## config.mk

```make
export PLATFORM = ihp-sg13g2
export DESIGN_NAME = branch_resolve_unit
export DESIGN_NICKNAME = d
export VERILOG_FILES = /design/src/rtl/branch_resolve_unit.sv
export SDC_FILE = /design/constraint.sdc
export NUM_CORES = 1
export LEC_CHECK = 0
export BUFFER_PORTS_ARGS = -buffer_cell sg13g2_buf_4
export CAP_MARGIN = 0
export CORE_MARGIN = 22
export CORE_UTILIZATION = 58
export CTS_BUF_LIST = sg13g2_buf_8
export DETAILED_ROUTE_END_ITERATION = 10
export PLACE_DENSITY = 0.86
export SLEW_MARGIN = 20
export SYNTH_ARGS = -nofsm -noshare
export SYNTH_HDL_FRONTEND = slang
export SYNTH_SLANG_ARGS = --single-unit
```

## constraint.sdc

```tcl
create_clock -name clk -period 3.2 [get_ports clk]
set_input_delay 0.16 -clock clk [delete_from_list [all_inputs] [get_ports clk]]
set_output_delay 0.16 -clock clk [all_outputs]
set_load 0.005 [all_outputs]
```

## src/rtl/branch_resolve_unit.sv

```systemverilog
// Branch/jump resolution and fetch-PC sequencer.
// Resolves conditional branches, JAL and JALR, then redirects fetch or raises a misaligned-target trap.
module branch_resolve_unit #(
   parameter int               dataW   = 32,
   parameter logic [dataW-1:0] resetPC = '0
) (
   input  logic             clk,
   input  logic             nReset,
   input  logic             stall,
   input  logic             brValid,
   output logic             brReady,
   input  logic [2:0]       funct3,
   input  logic             jump,
   input  logic             jumpReg,
   input  logic [dataW-1:0] brPC,
   input  logic [dataW-1:0] rs1,
   input  logic [dataW-1:0] offset,
   input  logic             EQ,
   input  logic             NE,
   input  logic             LT,
   input  logic             LTU,
   input  logic             GE,
   input  logic             UGE,
   input  logic             trapAck,
   output logic [dataW-1:0] pc,
   output logic             flush,
   output logic             taken,
   output logic [dataW-1:0] linkAddr,
   output logic             misaligned
);

   typedef enum logic [1:0] {RUN, REDIRECT, TRAP} state_t;

   state_t           state;
   logic             cond;
   logic             take_req;
   logic             accept;
   logic [dataW-1:0] jr_sum;
   logic [dataW-1:0] target;

   always_comb begin
      cond = 1'b0;
      case (funct3)
         3'b000:  cond = EQ;
         3'b001:  cond = NE;
         3'b100:  cond = LT;
         3'b101:  cond = GE;
         3'b110:  cond = LTU;
         3'b111:  cond = UGE;
         default: cond = 1'b0;
      endcase
   end

   // JALR clears bit 0 of its sum; all sums wrap silently
   assign jr_sum   = rs1 + offset;
   assign target   = jumpReg ? (jr_sum & ~dataW'(1)) : (brPC + offset);
   assign take_req = jump | jumpReg | cond;
   assign brReady  = (state == RUN);
   assign accept   = brValid & brReady;

   always_ff @(posedge clk or negedge nReset) begin
      if (!nReset) begin
         state      <= RUN;
         pc         <= resetPC;
         flush      <= 1'b0;
         taken      <= 1'b0;
         linkAddr   <= '0;
         misaligned <= 1'b0;
      end else begin
         flush <= 1'b0;
         taken <= 1'b0;
         case (state)
            RUN: begin
               if (accept && (jump || jumpReg))
                  linkAddr <= brPC + dataW'(4);
               // a taken request overrides stall
               if (accept && take_req) begin
                  taken <= 1'b1;
                  flush <= 1'b1;
                  if (target[1]) begin
                     state      <= TRAP;
                     misaligned <= 1'b1;
                  end else begin
                     state <= REDIRECT;
                     pc    <= target;
                  end
               end else if (!stall) begin
                  pc <= pc + dataW'(4);
               end
            end
            REDIRECT: state <= RUN;
            TRAP: begin
               if (trapAck) begin
                  state      <= RUN;
                  misaligned <= 1'b0;
               end
            end
            default: state <= RUN;
         endcase
      end
   end

endmodule

```

==> impl_results.md, run 1 <==
- Main combinational cell family by area after synthesis: simple AND/OR/NAND/NOR gates
- Nets: 1325
- Hold/Removal Path Class: input port to flip-flop
- IO Count: 180
- Minimum clock period: 2.42 ns
- Number of global-route vias before repair: 7580
- Count of hold-fix buffers inserted at cts: 0
- Maxcap violations: 0
- Placeable core area: 22100 um^2
- CTS Buffer Depth: 2
- Setup slack of the worst register-to-register path: 0.80 ns
- Maximum resistive drop on vdd: 5.37 mV
- Area growth from synthesis to layout: 19.8%
- Clock latency at the later pin of the worst-skew pair: 0.23 ns
- Die extent in x: 194 um
- Hold Crit Start: trapAck
- Count of TritonRoute iterations in the first routing pass: 4
- Setup slack of the critical path after layout: 0.777 ns
- Cts repair resizes: 0
- Net count of the mapped netlist: 1173
- Pins over their fanout limit: 1
- Worst Path Required: 3.30 ns
- Std cell rows: 39
- Die height: 194 um
- Warnings, synthesis: 1
- Crit Path Category: input port to flip-flop
- Proportion of layout cells with a drive suffix above 1: 16.4%
- Final-report setup violation count: 0
- H-tree depth: 4
- Endpoint type of the worst setup path: flip-flop
- Violations in the final reports: max-fanout violations
- Detail Placement HPWL: 26.0 mm
- Netlist area before placement: 13100 um^2
- Weighted congestion at the end of routability-driven global placement: 0.579
- Leakage Power: 0.493 uW
- Hold WS: 0.113 ns
- CTS Root Buffer Type: buf_8
- Count of buffers from port buffering: 178
- Initial drt markers: 458
- Power per cell area: 237 nW/um^2
- Number of antenna violations at the first check in global routing: 0
- Total clock buffers created by CTS: 17
- Detailed-route vias per instance: 6.33
- GRT overflow: 0
- Startpoint kind of the worst setup timing path: input port
- Routed WL per cell: 25.8 um
- Most frequent cell after synthesis: o21ai_1
- Count of inserted tapcells: 0
- Final Slew Violations: 0
- Largest clock skew in the final design: 0.00711 ns
- Starting Density: 59.2%
- Cell count after synthesis: 1061
- Ranking of synthesized cells by instance count: o21ai_1 (117), nand2_1 (116), buf_1 (88)
- FF+latch count, synth: 67
- Number of post-CTS setup repair buffers: 0
- Number of antenna-violating nets in the routed design: 0
- Remaining design rule violation count: 0
- Timing-limited maximum frequency: 0.413 GHz
- Launch point of the critical path: offset[3]
- Number of sinks on the clock net: 67
- Reg-to-reg startpoint: pc[2]
- Aggregate negative setup slack: 0 ns
- Distinct cell type count after synthesis: 35
- Worst slew margin: 79.5%
- Wire length after detailed routing: 31.5 mm
- Primary flip-flop cell chosen by synthesis mapping: dfrbpq_1
- First-pass GRT wire length: 49.7 mm
- Run status: complete, but fails checks
- Share of the synthesized area in compound gates (AO/OA/AOI/OAI): 21.1%
- Largest area contributor in the netlist: dfrbpq_1
- Simple-gate share of the synthesized area: 28.7%
- Post-synthesis area per instance: 12.4 um^2
- Share of the synthesized area in the top cell type: 25.0%
- Setup slack at placement: 0.564 ns
- Total chip power: 3730 uW
- Total routing usage reported by global routing: 11.2%
- Data arrival time of the critical path: 2.52 ns
- RSZ-0062 raised after global routing: false
- Share of the clock period used by the worst path after layout: 75.7%
- Fraction of the yosys area taken by sequential cells: 25.0%
- Slew of the pin with the lowest slew margin: 0.514 ns
- Fraction of synthesized cell area in xor and xnor cells: 14.2%
- Final count of hold timing violations: 0
- Via count of the routed design: 7748
- Multiplexer share of the synthesized area: 2.09%
- Cell types with the largest area share after synthesis: dfrbpq_1 (25%), xnor2_1 (9.6%), o21ai_1 (8.1%), nand2_1 (6.4%), a21oi_1 (5.3%)
- Die Area: 37800 um^2
- TritonCTS clock tree: done
- Clock slew at the register clock pins of the worst setup and hold paths: 0.03 ns
- Critical Path Fanout Max: 6
- Maximum number of pins on one net before global-route repair: 17
- Inserted Diodes: 0
registers in the layout, indices dropped and copies added, names as in the netlist:
name and cells:
state 2, linkAddr 32, misaligned 1, taken 1, pc 31
power by group:
| group | internal (uW) | total (uW) | switching [uW] |
|---|---|---|---|
| sequential | 1550 | 1730 | 184 |
| combinational | 688 | 1330 | 643 |
| clock | 398 | 665 | 266 |
| total | 2630 | 3730 | 1090 |
layer usage:
| metal | vias up | GRT usage (%) | wire [um] |
|---|---|---|---|
| Metal2 | 3511 | 27.9 | 16100 |
| Metal4 | 0 | 0.117 | 1060 |
| Metal3 | 219 | 17.8 | 14400 |
| Metal1 | 4018 | - | - |
| Metal5 | - | 0 | 0 |
through the flow:
stage                     cell area, um^2  cells  utilization [%]
after CTS                           15700   1224             71.0
after global routing                15700   1224             71.0
final                               15700   1224             71.0
after floorplan                     13100   1061                -
after global placement              15300   1194             68.9
after detailed placement            15300   1194             68.9
critical path: stages:
cell,delay [ns]
buf_4,0.07
xnor2_1,0.09
or3_1,0.15
o21ai_1,0.26
a221oi_1,0.24
a221oi_1,0.32
or3_1,0.18
a221oi_1,0.11
a221oi_1,0.40
nand2_1,0.15
or4_1,0.22
and4_1,0.10
a221oi_1,0.07
worst paths after layout:
path | to | depth (start not counted)
worst max-delay path | pc[31] | 13
worst min-delay path | state[1] | 2
worst max register to register | pc[30] | 12
worst min register to register | linkAddr[7] | 2
max in group asynchronous | linkAddr[7] | 4
min in group asynchronous | linkAddr[23] | 1
placed cells by master (no fill, tap or decap), types with 12 or more instances in the layout:
master      n
nand2_1   116
nor4_1     15
buf_4     178
nor3_1     22
or2_1      26
nand4_1    14
a21oi_1    77
inv_1      57
mux2_1     13
a221oi_1   32
xnor2_1    87
buf_1      64
and4_1     12
buf_8      17
and2_1     32
o21ai_1   117
nand3_1    45
a21o_1     24
dfrbpq_1   67
xor2_1     41
and3_1     12
nor2_1     82
a22oi_1    22
nand2b_1   15
cell families after synthesis:
| group | count (synthesis) |
|---|---|
| compound gates | 272 |
| flops | 67 |
| simple gates | 425 |
| xor+xnor | 128 |
| mux | 14 |
| buf+inv | 154 |
| other cells | 1 |
layout make-up:
| type | count | area, um^2 |
|---|---|---|
| Timing Repair Buffer | 242 | 3050 |
| Tie cell | 1 | 7.26 |
| Inverter | 45 | 247 |
| Clock buffer | 17 | 401 |
| Multi-Input combinational cell | 839 | 8670 |
| Fill cell | 1156 | 6420 |
| Clock inverter | 13 | 70.8 |
| Sequential cell | 67 | 3280 |
Note: power is estimated with default switching activity, not from simulation.
==> run 2, diff against run 1 <==
Settings changed: ABC_AREA set to 1, CORE_UTILIZATION 58 to 52, PLACE_DENSITY 0.86 to 0.82.
Clock period 3.2 ns to 2.15 ns, I/O delays scaled along.
==> run 2 against run 1 <==
Clock-buffer cell count is the same. Die area grew 4.3%. Power grew 62%. Wire length grew 37%. Clock skew grew 0.0013 ns. Setup slack lost 1.9 ns. Sequential power grew 47%. The run ends with max-fanout violations, negative setup slack unresolved. Synthesized cell count grew 8.6%. Critical path depth grew 27. First-iteration DRC count grew 99%.
==> impl_results.md, run 2 <==
- Maximum number of pins on one net before global-route repair: 17
- Worst slew margin: 81.1%
- Die extent in x: 199 um
- Inserted Diodes: 0
- Pins over their fanout limit: 1
- Via count of the routed design: 10200
- Number of antenna-violating nets in the routed design: 0
- Violations in the final reports: max-fanout violations, negative setup slack
- Detail Placement HPWL: 28.2 mm
- Area growth from synthesis to layout: 53.1%
- Count of inserted tapcells: 0
- Wire length after detailed routing: 43.0 mm
- Final standard cell area without fillers: 19000 um^2
- Remaining design rule violation count: 0
- Count of hold-fix buffers inserted at cts: 0
- Crit Path Category: input port to flip-flop
- Metal3 wirelength from detailed routing: 16.3 mm
- Final Slew Violations: 0
- Netlist area before placement: 12400 um^2
- Starting Density: 53.3%
- CTS Buffer Depth: 2
- Cell count after synthesis: 1152
- Number of sinks on the clock net: 67
- Std cell rows: 40
- Most common cell after layout, fill and taps aside: buf_1
- Endpoint type of the worst setup path: flip-flop
- Slowest cell on the critical path: mux2_2
- Aggregate negative setup slack: -14.11 ns
- FF+latch count, synth: 67
- H-tree depth: 4
- Maximum resistive drop on vdd: 12.3 mV
- Number of fill cells: 962
- Leading registers by flop count: linkAddr: 32 flops, pc: 31 flops, state: 2 flops
- GRT overflow: 0
- Fraction of the yosys area taken by sequential cells: 26.4%
- Non-Filler Instances: 1790
- Primary flip-flop cell chosen by synthesis mapping: dfrbpq_1
- First-pass GRT wire length: 67.1 mm
- Logic depth of the worst path, buffers included: 40
- IO Count: 180
- WL Metal2: 21.0 mm
- Die height: 199 um
- CP max stage delay: 0.15 ns
- Reg-to-reg startpoint: pc[4]
- Die Area: 39400 um^2
- Total clock buffers created by CTS: 17
- Initial drt markers: 912
- Timing-limited maximum frequency: 0.310 GHz
- Instance area after placement: 16800 um^2
- Register with the highest flop count: linkAddr
- Minimum clock period: 3.22 ns
- Largest register FFs: 32
- Number of antenna violations at the first check in global routing: 0
- Power per cell area: 317 nW/um^2
- Clock latency at the later pin of the worst-skew pair: 0.24 ns
- Leading cell types in the layout, fill and taps excluded: buf_1 (430), nand2_1 (249), inv_1 (192), buf_4 (172)
- Worst r2r path cells: 44
- TritonCTS clock tree: done
- Weighted congestion at the end of routability-driven global placement: 0.559
- Distinct cell type count after synthesis: 35
- Hold/Removal Path Class: input port to async pin
- Cell type with the highest occurrence count on the critical path: buf_1
- Share of the clock period used by the worst path after layout: 150%
- Run status: complete, but fails checks
- Launch point of the critical path: offset[0]
- Critical Path Fanout Max: 3
- Warnings, synthesis: 1
- CP bufs+invs: 33
- Share of the synthesized area in the top cell type: 26.4%
- Placeable core area: 23300 um^2
- Most frequent cell after synthesis: nand2_1
- Cell types with the largest area share after synthesis: dfrbpq_1 (26%), nand2_1 (16%), inv_1 (8.0%), a21oi_1 (7.4%), o21ai_1 (6.2%)
- Number of global-route vias before repair: 9863
- Maxcap violations: 0
- Final count of hold timing violations: 0
- Leakage Power: 0.432 uW
- Total chip power: 6020 uW
- Largest clock skew in the final design: 0.00841 ns
- Largest area contributor in the netlist: dfrbpq_1
- Worst Path Required: 2.26 ns
- Count of TritonRoute iterations in the first routing pass: 4
- Routed WL per cell: 24.0 um
- Final-report setup violation count: 25
- Ranking of synthesized cells by instance count: nand2_1 (272), inv_1 (182), a21oi_1 (101)
- Startpoint kind of the worst setup timing path: input port
- Detailed-route vias per instance: 5.70
- Slew of the pin with the lowest slew margin: 0.474 ns
- Cell total after placement: 1595
- Nets: 1891
- Proportion of layout cells with a drive suffix above 1: 20.8%
- Net count of the mapped netlist: 1264
- Metal4 layer wire length in the routed design: 5.54 mm
- Setup slack at placement: -0.924 ns
- Setup slack of the critical path after layout: -1.07 ns
- Post-synthesis area per instance: 10.8 um^2
- Family with the most delay on the worst path: buffers and inverters
- CTS Root Buffer Type: buf_8
- Count of buffers from port buffering: 178
- Total routing usage reported by global routing: 14.9%
- RSZ-0062 raised after global routing: true
- Data arrival time of the critical path: 3.34 ns
- Clock slew at the register clock pins of the worst setup and hold paths: 0.03 ns
run 2: cell count changes after synthesis, moves of 25 or more:
| cell | delta |
|---|---|
| inv_2 | +25 |
| buf_1 | -73 |
| xor2_1 | -34 |
| inv_1 | +138 |
| o21ai_1 | -32 |
| nand2_1 | +156 |
| a221oi_1 | -31 |
| xnor2_1 | -47 |
| nand3_1 | +30 |
| and2_1 | -25 |
run 2: stage by stage:
stage                     utilization (%)  hold slack [ns]
after floorplan                         -            0.180
after global placement               72.1            0.291
after detailed placement             72.1            0.294
after CTS                            82.7           0.0676
after global routing                 81.6           0.0740
final                                81.6           0.0958
run 2: power breakdown:
part	internal [uW]	total [uW]	switching (uW)
sequential	2290	2550	261
combinational	1210	2440	1240
clock	594	1020	431
run 2: path summary, 6_finish.rpt:
check	to	slack, ns
min in group clk	linkAddr[23]	0.10
max in group asynchronous	pc[8]	1.43
hold reg to reg	linkAddr[10]	0.30
setup reg to reg	pc[31]	-0.89
setup / recovery	pc[2]	-1.07
hold / removal	linkAddr[25]	0.1
run 2: metal layers:
layer	share of wire [%]	vias to the layer above	track usage (%)
Metal4	13	14	3.54
Metal2	49	4562	39.0
Metal3	38	712	19.7
Metal1	-	4913	-
Metal5	0.32	-	0
run 2: final cells by class:
type | instances | area (um^2) | share of cell area, %
Clock inverter | 13 | 70.8 | 0.372
Multi-Input combinational cell | 839 | 7730 | 40.7
Tie cell | 1 | 7.26 | 0.0382
Sequential cell | 67 | 3290 | 17.3
Inverter | 218 | 1330 | 7.01
Timing Repair Buffer | 635 | 6180 | 32.5
Clock buffer | 17 | 401 | 2.11
run 2: cell families after synthesis:
kind of cell,Yosys count,synth area share [%]
XOR/XNOR,47,5.49
buffers and inverters,245,13.5
other,1,0.0585
AND/OR/NAND/NOR,586,38.8
flip-flops,67,26.4
multiplexers,2,0.307
AO/OA/AOI/OAI,204,15.4
run 2: repair_timing:
action,in CTS,in global routing
gates resized for setup,13,86
setup buffers,270,52
cloned,0,0
setup endpoints to repair,21,37
pin swaps,18,71
==> run 3, diff against run 2 <==
Settings changed: PLACE_DENSITY 0.82 to 0.8, RECOVER_POWER set to 100.
==> run 3 against run 2 <==
The flow still finishes with violations (max-fanout violations, negative setup slack). Clock-buffer cell count stayed put. Register-to-register slack worse by 0.12 ns. Setup slack improved by 0.069 ns. First-iteration DRC count is 23% lower. Cell area increased by 1.4%. Largest cell class unchanged.
==> impl_results.md, run 3 (same netlist as run 2, synthesis figures left out) <==
- Non-Filler Instances: 1828
- Starting Density: 53.3%
- Die extent in x: 199 um
- Most heavily used metal layer in global routing: Metal2
- GR Metal3 Demand/Resource: 20.2%
- Inserted Diodes: 0
- Nets: 1929
- Maximum resistive drop on vdd: 14.2 mV
- Slew of the pin with the lowest slew margin: 0.586 ns
- Total clock buffers created by CTS: 17
- Timing-limited maximum frequency: 0.317 GHz
- Reg-to-reg startpoint: pc[4]
- Number of sinks on the clock net: 67
- Final count of hold timing violations: 0
- CP bufs+invs: 17
- Total routing usage reported by global routing: 15.5%
- Startpoint kind of the worst setup timing path: flip-flop
- Hold/Removal Path Class: input port to flip-flop
- WL Metal2: 20.8 mm
- Detail Placement HPWL: 28.0 mm
- First-pass GRT wire length: 69.7 mm
- Leakage Power: 0.418 uW
- H-tree depth: 4
- Die Area: 39400 um^2
- Maximum number of pins on one net before global-route repair: 17
- Placeable core area: 23300 um^2
- Metal4 layer wire length in the routed design: 6.79 mm
- Worst Path Required: 2.27 ns
- Critical Path Fanout Max: 3
- TritonCTS clock tree: done
- Std cell rows: 40
- Count of TritonRoute iterations in the first routing pass: 4
- Area growth from synthesis to layout: 55.2%
- Leading registers by flop count: linkAddr: 32 flops, pc: 31 flops, state: 2 flops
- Depth of the worst hold-timing path: 3
- IO Count: 180
- Largest register FFs: 32
- Metal3 wirelength from detailed routing: 16.8 mm
- Setup slack of the worst register-to-register path: -1.01 ns
- CTS Buffer Depth: 2
- Hold WS: 0.0980 ns
- Hold Crit Start: brPC[29]
- GRT overflow: 0
- Initial drt markers: 699
- Maxcap violations: 0
- Largest clock skew in the final design: 0.00495 ns
- Worst slew margin: 76.6%
- Leading cell types in the layout, fill and taps excluded: buf_1 (464), nand2_1 (246), inv_1 (191), buf_4 (138), a21oi_1 (90)
- Final-report setup violation count: 26
- Cell total after placement: 1600
- Clock slew at the register clock pins of the worst setup and hold paths: 0.03 ns
- Remaining design rule violation count: 0
- Metal4 GRT Util: 6.13%
- Run status: complete, but fails checks
- Hold-critical path endpoint: linkAddr[29]
- Number of global-route vias before repair: 10500
- Endpoint type of the worst setup path: flip-flop
- Routed WL per cell: 24.3 um
- CTS Root Buffer Type: buf_8
- Crit Path Category: flip-flop to flip-flop
- Metal2 track demand over resource in global routing: 38.6%
- Final Slew Violations: 0
- Number of antenna violations at the first check in global routing: 0
- Setup slack of the critical path after layout: -1.01 ns
- RSZ-0062 raised after global routing: true
- Count of buffers from port buffering: 178
- Clock latency at the later pin of the worst-skew pair: 0.23 ns
- Share of the clock period used by the worst path after layout: 147%
- Weighted congestion at the end of routability-driven global placement: 0.559
- Data arrival time of the critical path: 3.27 ns
- Reg-to-Reg End: pc[31]
- Minimum clock period: 3.16 ns
- Detailed-route vias per instance: 5.74
- Via count of the routed design: 10500
- CP max stage delay: 0.25 ns
- Count of inserted tapcells: 0
- Register with the highest flop count: linkAddr
- Family with the most delay on the worst path: simple AND/OR/NAND/NOR gates
- Slowest cell on the critical path: dfrbpq_2
- Pins over their fanout limit: 1
- Proportion of layout cells with a drive suffix above 1: 19.1%
- Wire length after detailed routing: 44.5 mm
- Number of fill cells: 930
- Power per cell area: 313 nW/um^2
- Worst r2r path cells: 44
- Final core area utilization: 82.7%
- Die height: 199 um
- Most common cell after layout, fill and taps aside: buf_1
- Number of antenna-violating nets in the routed design: 0
- Violations in the final reports: max-fanout violations, negative setup slack
[run 3: cell count changes in the layout (fill, tap and decap cells not counted), moves of 2 or more]
| cell | change |
|---|---|
| buf_8 | -2 |
| nand2_1 | -3 |
| buf_1 | +34 |
| nand2_2 | +3 |
| dlygate4sd2_1 | +30 |
| buf_2 | +9 |
| buf_4 | -34 |
[run 3: how the worst max path moves through the flow]
| stage | from | end | slack, ns | cells past startpoint |
|---|---|---|---|---|
| floorplan | pc[4] | pc[31] | -0.78 | 43 |
| global placement | brPC[0] | pc[30] | -0.83 | 36 |
| detailed placement | brPC[0] | pc[30] | -0.89 | 36 |
| CTS | pc[4] | pc[31] | -0.68 | 43 |
| global route | pc[4] | pc[31] | -1.26 | 44 |
| finish | pc[4] | pc[31] | -1.01 | 44 |
[run 3: power breakdown]
group / switching, uW / internal [uW]
logic: 1280 / 1190
registers: 246 / 2290
clock network: 430 / 594
[run 3: per-stage QoR]
stage	cell area [um^2]	setup TNS [ns]	total power [uW]	worst slack, ns
final	19300	-14.50	6040	-1.01
after CTS	19800	-13.18	5850	-0.678
after detailed placement	16900	-10.74	4730	-0.892
after global placement	16900	-9.60	4670	-0.834
after floorplan	12500	-6.70	3520	-0.781
after global routing	19300	-19.44	6350	-1.26
[run 3: layout make-up]
class	instances	area [um^2]	share of cell area, %
Clock buffer	17	401	2.08
Clock inverter	13	70.8	0.367
Inverter	218	1330	6.88
Multi-Input combinational cell	839	7730	40.1
Sequential cell	67	3290	17.0
Tie cell	1	7.26	0.0377
Timing Repair Buffer	673	6450	33.4
[run 3: per-layer routing]
metal	part of all wire, %	vias up
Metal1	-	4975
Metal2	47	4634
Metal3	38	840
Metal4	15	43
Metal5	0.32	-
[run 3: repair_timing]
item                                    in CTS  in global routing
endpoints found under the setup margin      18                 39
setup buffers                              338                 91
hold buffers                                 0                  0
resized for setup                           14                 94
pin swaps                                   17                 84
gates cloned                                 0                  0
[run 3: worst register-to-register path: cells and delay by family (launching register included)]
family | cells | stage delay (ns)
AND/OR/NAND/NOR | 25 | 1.87
buffers and inverters | 17 | 0.69
flip-flops | 1 | 0.25
XOR/XNOR | 1 | 0.12
AO/OA/AOI/OAI | 1 | 0.08
